## src/rtl/cam_line_streamer.sv

```systemverilog
// cam_line_streamer
//   Synthetic camera line transmitter. Each accepted start renders one scan
//   line holding a single rectangular object on a background.
//   Every output is a flop, and it changes on the edge that samples start.
//   The first pixel therefore appears in the cycle right after start was seen.
// Ports
//   clk, rst_n                      clock, asynchronous active-low reset
//   start                           line request (ignored while busy)
//   obj_center, obj_half_w          object window, latched on accepted start
//   obj_val, bg_val, sparse         intensities / mode, latched on accepted start
//   busy                            line in progress
//   line_done                       one-cycle completion pulse (state is IDLE)
//   valid_pixel, pixel_val, x_coord pixel stream (value/x are 0 when not valid)
//   end_of_line                     one-cycle line sync pulse
//   line_count                      lines completed, wraps at 16 bits
module cam_line_streamer #(
    parameter int LINE_W   = 640,
    parameter int XW       = 10,
    parameter int PW       = 8,
    parameter int GAP_PRE  = 1,
    parameter int GAP_POST = 1
) (
    input  logic          clk,
    input  logic          rst_n,
    input  logic          start,
    input  logic [XW-1:0] obj_center,
    input  logic [XW-1:0] obj_half_w,
    input  logic [PW-1:0] obj_val,
    input  logic [PW-1:0] bg_val,
    input  logic          sparse,
    output logic          busy,
    output logic          line_done,
    output logic          valid_pixel,
    output logic          end_of_line,
    output logic [PW-1:0] pixel_val,
    output logic [XW-1:0] x_coord,
    output logic [15:0]   line_count
);
    localparam int SW = XW + 2;
    localparam logic [XW-1:0] X_LAST = XW'(LINE_W - 1);

    typedef enum logic [2:0] {S_IDLE, S_PIX, S_GAP_A, S_EOL, S_GAP_B} state_t;

    // Zero-length gaps collapse the corresponding state out of the sequence.
    localparam state_t AFTER_PIX = (GAP_PRE  > 0) ? S_GAP_A : S_EOL;
    localparam state_t AFTER_EOL = (GAP_POST > 0) ? S_GAP_B : S_IDLE;

    state_t               state_q, state_d;
    logic [15:0]          cnt_q, cnt_d;
    logic signed [SW-1:0] lo_q, lo_d, hi_q, hi_d;
    logic                 win_q, win_d;
    logic                 sparse_q, sparse_d;
    logic [PW-1:0]        obj_q, obj_d, bg_q, bg_d;
    logic                 busy_q, busy_d, done_q, done_d, valid_q, valid_d, eol_q, eol_d;
    logic [PW-1:0]        pix_q, pix_d;
    logic [XW-1:0]        x_q, x_d;
    logic [15:0]          line_count_q, line_count_d;

    logic signed [SW-1:0] lo_s, hi_s, lo_c, hi_c;
    logic                 win_c;
    logic [XW-1:0]        nx, last_x;

    function automatic logic in_win(input logic [XW-1:0] x, input logic signed [SW-1:0] lo,
                                    input logic signed [SW-1:0] hi, input logic w);
        logic signed [SW-1:0] xs;
        xs = $signed({2'b00, x});
        return w && (xs >= lo) && (xs <= hi);
    endfunction

    // Window from the live inputs. The signed arithmetic is wide enough for
    // center+half_w-1 and for a negative center-half_w.
    always_comb begin
        lo_s  = $signed({2'b00, obj_center}) - $signed({2'b00, obj_half_w});
        hi_s  = $signed({2'b00, obj_center}) + $signed({2'b00, obj_half_w}) - $signed(SW'(1));
        lo_c  = (lo_s < $signed(SW'(0))) ? $signed(SW'(0)) : lo_s;
        hi_c  = (hi_s > $signed(SW'(LINE_W - 1))) ? $signed(SW'(LINE_W - 1)) : hi_s;
        win_c = (obj_half_w != '0) && (lo_c <= hi_c);
    end

    always_comb begin
        state_d      = state_q;
        cnt_d        = cnt_q;
        lo_d         = lo_q;
        hi_d         = hi_q;
        win_d        = win_q;
        sparse_d     = sparse_q;
        obj_d        = obj_q;
        bg_d         = bg_q;
        line_count_d = line_count_q;
        nx           = '0;
        last_x       = sparse_q ? hi_q[XW-1:0] : X_LAST;
        valid_d      = 1'b0;
        eol_d        = 1'b0;
        done_d       = 1'b0;
        pix_d        = '0;
        x_d          = '0;

        case (state_q)
            S_IDLE: begin
                if (start) begin
                    lo_d     = lo_c;
                    hi_d     = hi_c;
                    win_d    = win_c;
                    sparse_d = sparse;
                    obj_d    = obj_val;
                    bg_d     = bg_val;
                    cnt_d    = '0;
                    if (!sparse) begin
                        state_d = S_PIX;
                        nx      = '0;
                    end else if (win_c) begin
                        state_d = S_PIX;
                        nx      = lo_c[XW-1:0];
                    end else begin
                        state_d = AFTER_PIX;
                    end
                end
            end
            S_PIX: begin
                // The last x is always <= LINE_W-1, so the counter cannot wrap.
                if (x_q == last_x) begin
                    state_d = AFTER_PIX;
                    cnt_d   = '0;
                end else begin
                    nx = x_q + XW'(1);
                end
            end
            S_GAP_A: begin
                if (cnt_q == 16'(GAP_PRE - 1)) state_d = S_EOL;
                else                           cnt_d   = cnt_q + 16'd1;
            end
            S_EOL: begin
                state_d = AFTER_EOL;
                cnt_d   = '0;
            end
            S_GAP_B: begin
                if (cnt_q == 16'(GAP_POST - 1)) state_d = S_IDLE;
                else                            cnt_d   = cnt_q + 16'd1;
            end
            default: state_d = S_IDLE;
        endcase

        // Outputs are decoded from the state being entered, so they line up with it.
        if (state_d == S_PIX) begin
            valid_d = 1'b1;
            x_d     = nx;
            pix_d   = (sparse_d || in_win(nx, lo_d, hi_d, win_d)) ? obj_d : bg_d;
        end
        if (state_d == S_EOL) begin
            eol_d        = 1'b1;
            line_count_d = line_count_q + 16'd1;
        end
        if (state_d == S_IDLE && state_q != S_IDLE) done_d = 1'b1;
        busy_d = (state_d != S_IDLE);
    end

    always_ff @(posedge clk or negedge rst_n) begin
        if (!rst_n) begin
            state_q      <= S_IDLE;
            cnt_q        <= '0;
            lo_q         <= '0;
            hi_q         <= '0;
            win_q        <= 1'b0;
            sparse_q     <= 1'b0;
            obj_q        <= '0;
            bg_q         <= '0;
            busy_q       <= 1'b0;
            done_q       <= 1'b0;
            valid_q      <= 1'b0;
            eol_q        <= 1'b0;
            pix_q        <= '0;
            x_q          <= '0;
            line_count_q <= '0;
        end else begin
            state_q      <= state_d;
            cnt_q        <= cnt_d;
            lo_q         <= lo_d;
            hi_q         <= hi_d;
            win_q        <= win_d;
            sparse_q     <= sparse_d;
            obj_q        <= obj_d;
            bg_q         <= bg_d;
            busy_q       <= busy_d;
            done_q       <= done_d;
            valid_q      <= valid_d;
            eol_q        <= eol_d;
            pix_q        <= pix_d;
            x_q          <= x_d;
            line_count_q <= line_count_d;
        end
    end

    assign busy        = busy_q;
    assign line_done   = done_q;
    assign valid_pixel = valid_q;
    assign end_of_line = eol_q;
    assign pixel_val   = pix_q;
    assign x_coord     = x_q;
    assign line_count  = line_count_q;
endmodule

```

## config.mk

```make
export PLATFORM = ihp-sg13g2
export DESIGN_NAME = cam_line_streamer
export DESIGN_NICKNAME = d
export VERILOG_FILES = /design/src/rtl/cam_line_streamer.sv
export SDC_FILE = /design/constraint.sdc
export NUM_CORES = 1
export LEC_CHECK = 0
export ABC_AREA = 1
export BUFFER_PORTS_ARGS = -buffer_cell sg13g2_buf_2
export CAP_MARGIN = 20
export CORE_ASPECT_RATIO = 2
export CORE_MARGIN = 24
export CORE_UTILIZATION = 55
export DETAILED_ROUTE_END_ITERATION = 12
export PLACE_DENSITY = 0.77
export SYNTH_ARGS = -nofsm -noshare
export SYNTH_HDL_FRONTEND = slang
export SYNTH_SLANG_ARGS = --single-unit
```

## constraint.sdc

```tcl
create_clock -name clk -period 4.1 [get_ports clk]
set_clock_uncertainty 0.1 [all_clocks]
set_input_delay 0.82 -clock clk [delete_from_list [all_inputs] [get_ports clk]]
set_output_delay 0.82 -clock clk [all_outputs]
set_load 0.02 [all_outputs]
```

==> results.yml, run 1 <==
sta:
  finalCritPeriodShare: 0.983
  drv_fanout: 1
  hold_viol: 0
  setup-tns-final_ps: 0
  finalWorstSetupSlack_ps: 69.1
  maxSlewHeadroom: 0.883
  min_period_ps: 4030
  rsz0062_at_grt: "true"
  tightest_slew_ps: 294
  final_max_slew_viol_count: 0
  whs_ps: 188
  setup_viol: 0
  fmax_mhz: 248
synth:
  syn_inst: 793
  synth_most_common_cell: "nand2_1"
  synthTopCellsByCount: "nand2_1, inv_1, dfrbpq_1"
  ys_seq_area_frac: 0.450
  synth_ff_type: "dfrbpq_1"
  synth-seq-cells: 99
  syn_avg_cell_area_um2: 13.6
  yosysTopAreaCell: "dfrbpq_1"
  yosysUniqueCellTypes: 27
  syn_area_um2: 10800
  synth_nets: 833
  synth.area.top_cells: "dfrbpq_1, nand2_1, nor2_1"
  synth_top_area_share: 0.450
  ys_warn_count: 1
clocking:
  root_buffer: "buf_8"
  path_clk_slew_ps: 30
  cts.htree.levels: 4
  numClockSinks: 99
  clk-insertion-delay-late_ps: 300
  cts_buffer_depth: 2
  cts_buffers: 17
  cts_tree: "built"
drt:
  routed_wl_um: 23600
  detail-route-antenna-nets: 0
  dr.first_iter.drc_count: 474
  vias_per_cell: 5.79
  first_pass_iters: 5
  vias: 6117
  drc: 0
  wl_per_cell_um: 22.4
setup_path:
  crit_fanout: 8
  crit_start: "obj_center[1]"
  endpoint_kind: "flop"
  cpPeakStageDelay_ps: 160
  startpoint_type: "primary input"
  reg2reg_depth: 31
  crit_slowest_cell: "nor4_2"
  r2r_end: "cnt_q[15]"
  endpoint: "pixel_val[2]"
  crit_type: "in -> reg"
  arrival_ps: 4120
  crit_top_cell: "nand2_2"
  reg2reg_slack_ps: 510
  timing.rr.start: "sparse_q"
  cp_data_required_time_ps: 4190
placed_design:
  pre_cts_slack_ps: -306
  dp_hpwl_um: 18900
  place_congestion: 0.535
  post_dp_cell_area_um2: 12400
  io_buffers: 77
die:
  die-area_um2: 36100
  core_um2: 19100
  io_pins: 78
  die_x_um: 147
  initial_core_util: 0.565
  rows: 51
  taps: 0
  fp.dieH_um: 246
grt:
  antenna_found_initial: 0
  grt_pass1_vias: 5529
  grt-ovfl-total: 0
  track_usage: 0.0885
  grt_pass1_wl_um: 36300
  grt_start_max_net_pins: 17
layout:
  multi_input_area_um2: 5360
  fin_area_um2: 13700
  regArea_um2: 4850
  drive_above_1_share: 0.192
  nFillCells: 925
  antenna_cells: 0
  num-nets-final: 1086
  area_delta_synth_final_pct: 27.6
  fin_util: 0.721
power:
  vdd_ir_drop_max_mv: 4.17
  p_leak_uw: 0.420
  powerDensity_nw_per_um2: 296
outcome:
  status: "finished with violations"
  failed_checks: "fanout limit"
flow_run:
  cap_violations: 0
hold_path:
  hold_path.class: "reg -> reg"
  worstHoldStart: "lo_q[10]"
## layer usage
metal | vias to the layer above | global-route usage | wire length (um)
Metal1 | 3093 | - | -
Metal2 | 2768 | 0.257 | 13600
Metal3 | 253 | 0.106 | 8170
Metal4 | 3 | 0.00951 | 1900
Metal5 | - | 0 | 11
## per-stage QoR
step | power (uW) | cells
6_report | 4070 | 1057
5_1_grt | 4280 | 1057
4_1_cts | 3930 | 1034
3_5_place_dp | 3030 | 1004
3_3_place_gp | 2990 | 1004
2_1_floorplan | 2590 | 793
## layout by cell type (no fill, tap or decap), drive strengths merged
cell and n:
a21oi 43, nand4 5, nand2b 34, nor3 31
nand2 182, xnor2 32, nand3b 1, nor2b 29
nor4 7, buf 268, a21o 6, and2 3
dfrbpq 99, a22oi 1, inv 124, and3 2
nand3 54, xor2 17, o21ai 33, nor2 86
## registers in the layout, indices dropped and copies added, names as in the netlist
signal	flops
bg_q	8
busy	1
cnt_q	16
end_of_line	1
hi_q	12
line_count	16
line_done	1
lo_q	12
obj_q	8
pixel_val	8
sparse_q	1
state_q	3
valid_pixel	1
win_q	1
x_coord	10
## power by group
group	internal [uW]	switching (uW)
Sequential	1680	70.9
Combinational	582	848
Clock	594	292
Total	2860	1210
## what timing repair did
action | in CTS | in global routing
setup buffers | 0 | 24
setup endpoints to repair | 0 | 9
hold endpoints to repair | 0 | 0
gates resized for setup | 0 | 60
hold buffers | 0 | 0
## cells by family (layout without fill, tap and decap cells)
kind of cell | count (synthesis) | in the layout | share of synthesized area
xor gates and xnor gates | 49 | 49 | 0.0660
DFF | 99 | 99 | 0.450
buffers and inverters | 128 | 392 | 0.0709
and+or+nand+nor | 434 | 434 | 0.340
AOI/OAI and AO/OA | 83 | 83 | 0.0726
## how the worst min path moves through the flow
| stage | to | slack (ps) | depth (start not counted) |
|---|---|---|---|
| finish | lo_q[10] | 190 | 1 |
| global route | lo_q[10] | 200 | 1 |
| CTS | lo_q[10] | 190 | 1 |
| detailed placement | line_count[15] | 170 | 1 |
| global placement | lo_q[11] | 160 | 2 |
| floorplan | lo_q[11] | 150 | 2 |
## worst max-delay path, delay by kind of cell
kind / cells / cell delay [ps]
xor+xnor: 1 / 110
simple gates: 39 / 2450
compound gates: 1 / 70
buf+inv: 8 / 670
## area by class of cell
| class | instances | share of cell area |
|---|---|---|
| clock buffer | 17 | 0.0545 |
| clock inverter | 13 | 0.00515 |
| inverter | 111 | 0.0445 |
| multi-input combinational | 566 | 0.390 |
| sequential | 99 | 0.353 |
| timing repair buffer | 251 | 0.153 |
Note: power is estimated with default switching activity, not from simulation.
==> run 2: changes to the inputs <==
CORE_UTILIZATION = 40   (was 55)
PLACE_DENSITY = not set   (was 0.77)
==> run 2 against run 1 <==
Against the previous run: the run now ends clean; non-clock buffer count fell by 12; via count fell by 7.4%; clock-buffer cell count rose by 8; final area fell by 1.1%; worst hold slack got worse by 4.4 ps; critical path depth fell by 6; utilization fell by 20 points; global-route usage fell by 2.4 points; worst setup slack improved by 5.9 ps; maximum frequency rose by 0.15%; critical path type unchanged; critical endpoint unchanged.
==> results.yml, run 2 (synthesized netlist as in run 1, its figures left out) <==
power:
  vdd_ir_drop_max_mv: 5.31
  powerDensity_nw_per_um2: 295
  p_int_uw: 2840
  combPwrFrac: 0.343
  p_leak_uw: 0.855
  switching_share: 0.292
  power.clock.fraction: 0.220
  switching_power_uw: 1170
  seqPwrFrac: 0.437
die:
  die_x_um: 164
  fp.dieH_um: 280
  die-area_um2: 45900
  rows: 60
  core_um2: 26200
  initial_core_util: 0.411
  io_pins: 78
  taps: 0
sta:
  final_max_slew_viol_count: 0
  drv_fanout: 0
  finalWorstSetupSlack_ps: 75.0
  min_period_ps: 4030
  finalCritPeriodShare: 0.982
  fmax_mhz: 248
  tightest_slew_ps: 319
  hold_viol: 0
  maxSlewHeadroom: 0.873
  rsz0062_at_grt: "true"
  setup_viol: 0
drt:
  dr_wl_metal3_um: 8150
  detail-route-antenna-nets: 0
  routed_wl_um: 22400
  wl_metal2_um: 13400
  wl_per_cell_um: 21.5
  first_pass_iters: 5
  vias_per_cell: 5.43
  dr_wl_metal4_um: 774
  dr.first_iter.drc_count: 272
  drc: 0
  vias: 5665
grt:
  grt-ovfl-total: 0
  antenna_found_initial: 0
  grt_start_max_net_pins: 9
  track_usage: 0.0650
  grt_pass1_vias: 5335
  grt_pass1_wl_um: 34200
layout:
  antenna_cells: 0
  layout_commonest_cell: "buf_1"
  final_cell_mix: "buf_1, nand2_1, inv_1, dfrbpq_1, nor2_1"
  final_cells: 1043
  num-nets-final: 1082
  area_delta_synth_final_pct: 26.2
  fin_area_um2: 13600
  drive_above_1_share: 0.192
setup_path:
  worst-path-buf-inv: 7
  arrival_ps: 4090
  crit_fanout: 8
  cpPeakStageDelay_ps: 160
  reg2reg_slack_ps: 530
  crit_top_cell: "nand2_2"
  startpoint_type: "primary input"
  cp_data_required_time_ps: 4160
  crit_slowest_cell: "o21ai_1"
  endpoint_kind: "flop"
  crit_type: "in -> reg"
  crit_family: "simple AND/OR/NAND/NOR gates"
clocking:
  cts_tree: "built"
  cts_buffers: 25
  root_buffer: "buf_8"
  clk-insertion-delay-late_ps: 290
  numClockSinks: 99
  cts_hold_buf: 0
  cts.htree.levels: 4
  path_clk_slew_ps: 30
  cts_buffer_depth: 3
placed_design:
  pre_cts_slack_ps: -248
  post_dp_cell_area_um2: 12400
  io_buffers: 77
  dpl.cell_count: 1002
  place_congestion: 0.498
  dp_hpwl_um: 18300
outcome:
  status: "finished, final reports clean"
hold_path:
  hold_path.class: "reg -> reg"
flow_run:
  cap_violations: 0
==> run 2: final timing paths <==
| path | end | startpoint | cells past startpoint |
|---|---|---|---|
| min in group asynchronous | cnt_q[2] | rst_n | 1 |
| max | pixel_val[2] | obj_half_w[1] | 43 |
| max in group asynchronous | win_q | rst_n | 4 |
| min | lo_q[10] | lo_q[10] | 1 |
| max reg2reg | cnt_q[15] | sparse_q | 31 |
| min reg2reg | lo_q[10] | lo_q[10] | 1 |
==> run 2: routing by layer <==
layer | share of wire | vias to the layer above | track usage
Metal1 | - | 3070 | -
Metal2 | 0.60 | 2457 | 0.188
Metal3 | 0.36 | 135 | 0.0833
Metal4 | 0.035 | 3 | 0.0000980
Metal5 | 0.00049 | - | 0
==> run 2: what timing repair did <==
action	in CTS	in global routing
resized for setup	0	46
setup buffers	0	13
endpoints found under the setup margin	0	9
==> run 2: power groups by stage <==
stage / clock network, uW / registers, uW / logic [uW]
2_1_floorplan: 0 / 1780 / 802
3_3_place_gp: 0 / 1760 / 1250
3_5_place_dp: 0 / 1760 / 1260
4_1_cts: 890 / 1750 / 1270
5_1_grt: 927 / 1770 / 1520
6_report: 881 / 1750 / 1380
==> run 2: area by class of cell <==
type | count | area (um2)
repair buffers | 239 | 2040
fillers | 1591 | 12600
inverters | 111 | 610
clock inverters | 3 | 16.3
multi-input cells | 566 | 5310
flip-flops and latches | 99 | 4850
clock buffers | 25 | 764
==> run 2: metrics by stage <==
stage | setup TNS [ps] | power, uW | hold WS (ps) | utilization
after floorplan | 0 | 2590 | 154 | -
after global placement | -1150 | 3010 | 172 | 0.474
after detailed placement | -1900 | 3020 | 172 | 0.474
after CTS | 0 | 3910 | 182 | 0.504
after global routing | -1160 | 4220 | 202 | 0.518
final | 0 | 4010 | 184 | 0.518
==> run 2: worst register-to-register path: cells and delay by family (launching register included) <==
kind | cells | stage delay (ps)
flops | 1 | 250
buf+inv | 9 | 760
simple gates | 21 | 2180
xor+xnor | 1 | 130
==> run 3: changes to the inputs <==
MAX_ROUTING_LAYER = Metal4   (was not set)
==> run 3 against run 2 <==
Against the previous run: final cell count unchanged; global-route usage rose by 2.5 points; worst setup slack improved by 12 ps; clock-buffer cell count did not move; largest cell class unchanged; sequential power is essentially flat; first-iteration DRC count up 12%; total power about the same; via count hardly changed; flip-flop and latch count did not move; worst hold slack worse by 3.8 ps; highest routed layer is now Metal4.
==> results.yml, run 3 (synthesized netlist as in run 1, its figures left out) <==
flow_run:
  cap_violations: 0
die:
  fp.dieH_um: 280
  initial_core_util: 0.411
  die-area_um2: 45900
  core_um2: 26200
  taps: 0
  rows: 60
  die_x_um: 164
  io_pins: 78
layout:
  num-nets-final: 1082
  antenna_cells: 0
  fin_util: 0.518
  final_cell_mix: "buf_1, nand2_1, inv_1, dfrbpq_1, nor2_1"
  area_delta_synth_final_pct: 26.2
  layout_commonest_cell: "buf_1"
  drive_above_1_share: 0.192
clocking:
  clk-insertion-delay-late_ps: 290
  numClockSinks: 99
  cts_buffer_depth: 3
  path_clk_slew_ps: 30
  cts_buffers: 25
  root_buffer: "buf_8"
  cts.htree.levels: 4
  cts_tree: "built"
  cts_hold_buf: 0
sta:
  whs_ps: 180
  rsz0062_at_grt: "true"
  setup_viol: 0
  min_period_ps: 4010
  tightest_slew_ps: 321
  final_max_slew_viol_count: 0
  hold_viol: 0
  maxSlewHeadroom: 0.872
  finalCritPeriodShare: 0.979
  fmax_mhz: 249
  drv_fanout: 0
power:
  powerDensity_nw_per_um2: 295
  p_leak_uw: 0.855
  vdd_ir_drop_max_mv: 5.32
setup_path:
  cpPeakStageDelay_ps: 150
  startpoint_type: "primary input"
  crit_top_cell: "nand2_2"
  reg2reg_depth: 31
  endpoint_kind: "flop"
  r2r_end: "cnt_q[15]"
  crit_start: "obj_half_w[1]"
  crit_slowest_cell: "o21ai_1"
  crit_family: "simple AND/OR/NAND/NOR gates"
  crit_fanout: 8
  timing.rr.start: "sparse_q"
  crit_cells: 43
  cp_data_required_time_ps: 4170
  endpoint: "pixel_val[2]"
  crit_type: "in -> reg"
  worst-path-buf-inv: 7
  reg2reg_slack_ps: 550
  arrival_ps: 4080
drt:
  vias_per_cell: 5.43
  vias: 5661
  wl_per_cell_um: 21.5
  first_pass_iters: 4
  wl_metal2_um: 13400
  detail-route-antenna-nets: 0
  routed_wl_um: 22400
  dr.first_iter.drc_count: 304
  drc: 0
  dr_wl_metal3_um: 8180
  dr_wl_metal4_um: 751
outcome:
  status: "finished, final reports clean"
grt:
  track_usage: 0.0899
  grt_pass1_wl_um: 34300
  antenna_found_initial: 0
  grt_pass1_vias: 5364
  grt_start_max_net_pins: 9
  grt-ovfl-total: 0
placed_design:
  place_congestion: 0.614
  io_buffers: 77
  dp_hpwl_um: 18300
hold_path:
  hold_path.class: "reg -> reg"
run 3: per-layer routing:
metal | track usage | vias to the layer above | share of wire
Metal1 | - | 3071 | -
Metal2 | 0.188 | 2461 | 0.60
Metal3 | 0.0832 | 129 | 0.37
Metal4 | 0 | 0 | 0.034
Metal5 | - | - | 0
run 3: metrics by stage:
| stage | cells | setup TNS [ps] | area [um2] | setup WS [ps] | power (uW) |
|---|---|---|---|---|---|
| finish | 1043 | 0 | 13600 | 86.7 | 4010 |
| global route | 1043 | -1150 | 13600 | -152 | 4220 |
| CTS | 1030 | 0 | 13200 | 52.8 | 3910 |
| detailed placement | 1002 | -1900 | 12400 | -248 | 3020 |
| global placement | 1002 | -1150 | 12400 | -148 | 3010 |
| floorplan | 793 | 0 | 10800 | 326 | 2590 |
run 3: cell type report:
cell class	instances	area [um2]
clock buffers	25	764
clock inverters	3	16.3
inverters	111	610
flip-flops and latches	99	4850
multi-input cells	566	5310
repair buffers	239	2040
fillers	1591	12600
run 3: worst register-to-register path: cells and delay by family (launching register included):
kind                      cells  stage delay (ps)
DFF                           1              250
xor gates and xnor gates      1              120
and+or+nand+nor              21             2180
buffers and inverters         9              760
run 3: how the worst min path moves through the flow:
stage,startpoint,depth (start not counted),slack [ps],end
CTS,lo_q[11],2,180,lo_q[11]
detailed placement,line_count[15],1,170,line_count[15]
floorplan,lo_q[11],2,150,lo_q[11]
finish,line_count[15],1,180,line_count[15]
global route,line_count[15],1,200,line_count[15]
global placement,line_count[15],1,170,line_count[15]
run 3: power breakdown:
part           total, uW  internal [uW]  switching [uW]
sequential          1750           1680            68.1
combinational       1380            564             814
clock                883            588             294
run 3: timing repair:
action,4_1_cts,5_1_grt
endpoints found under the setup margin,0,9
gates resized for setup,0,46
setup buffers,0,13
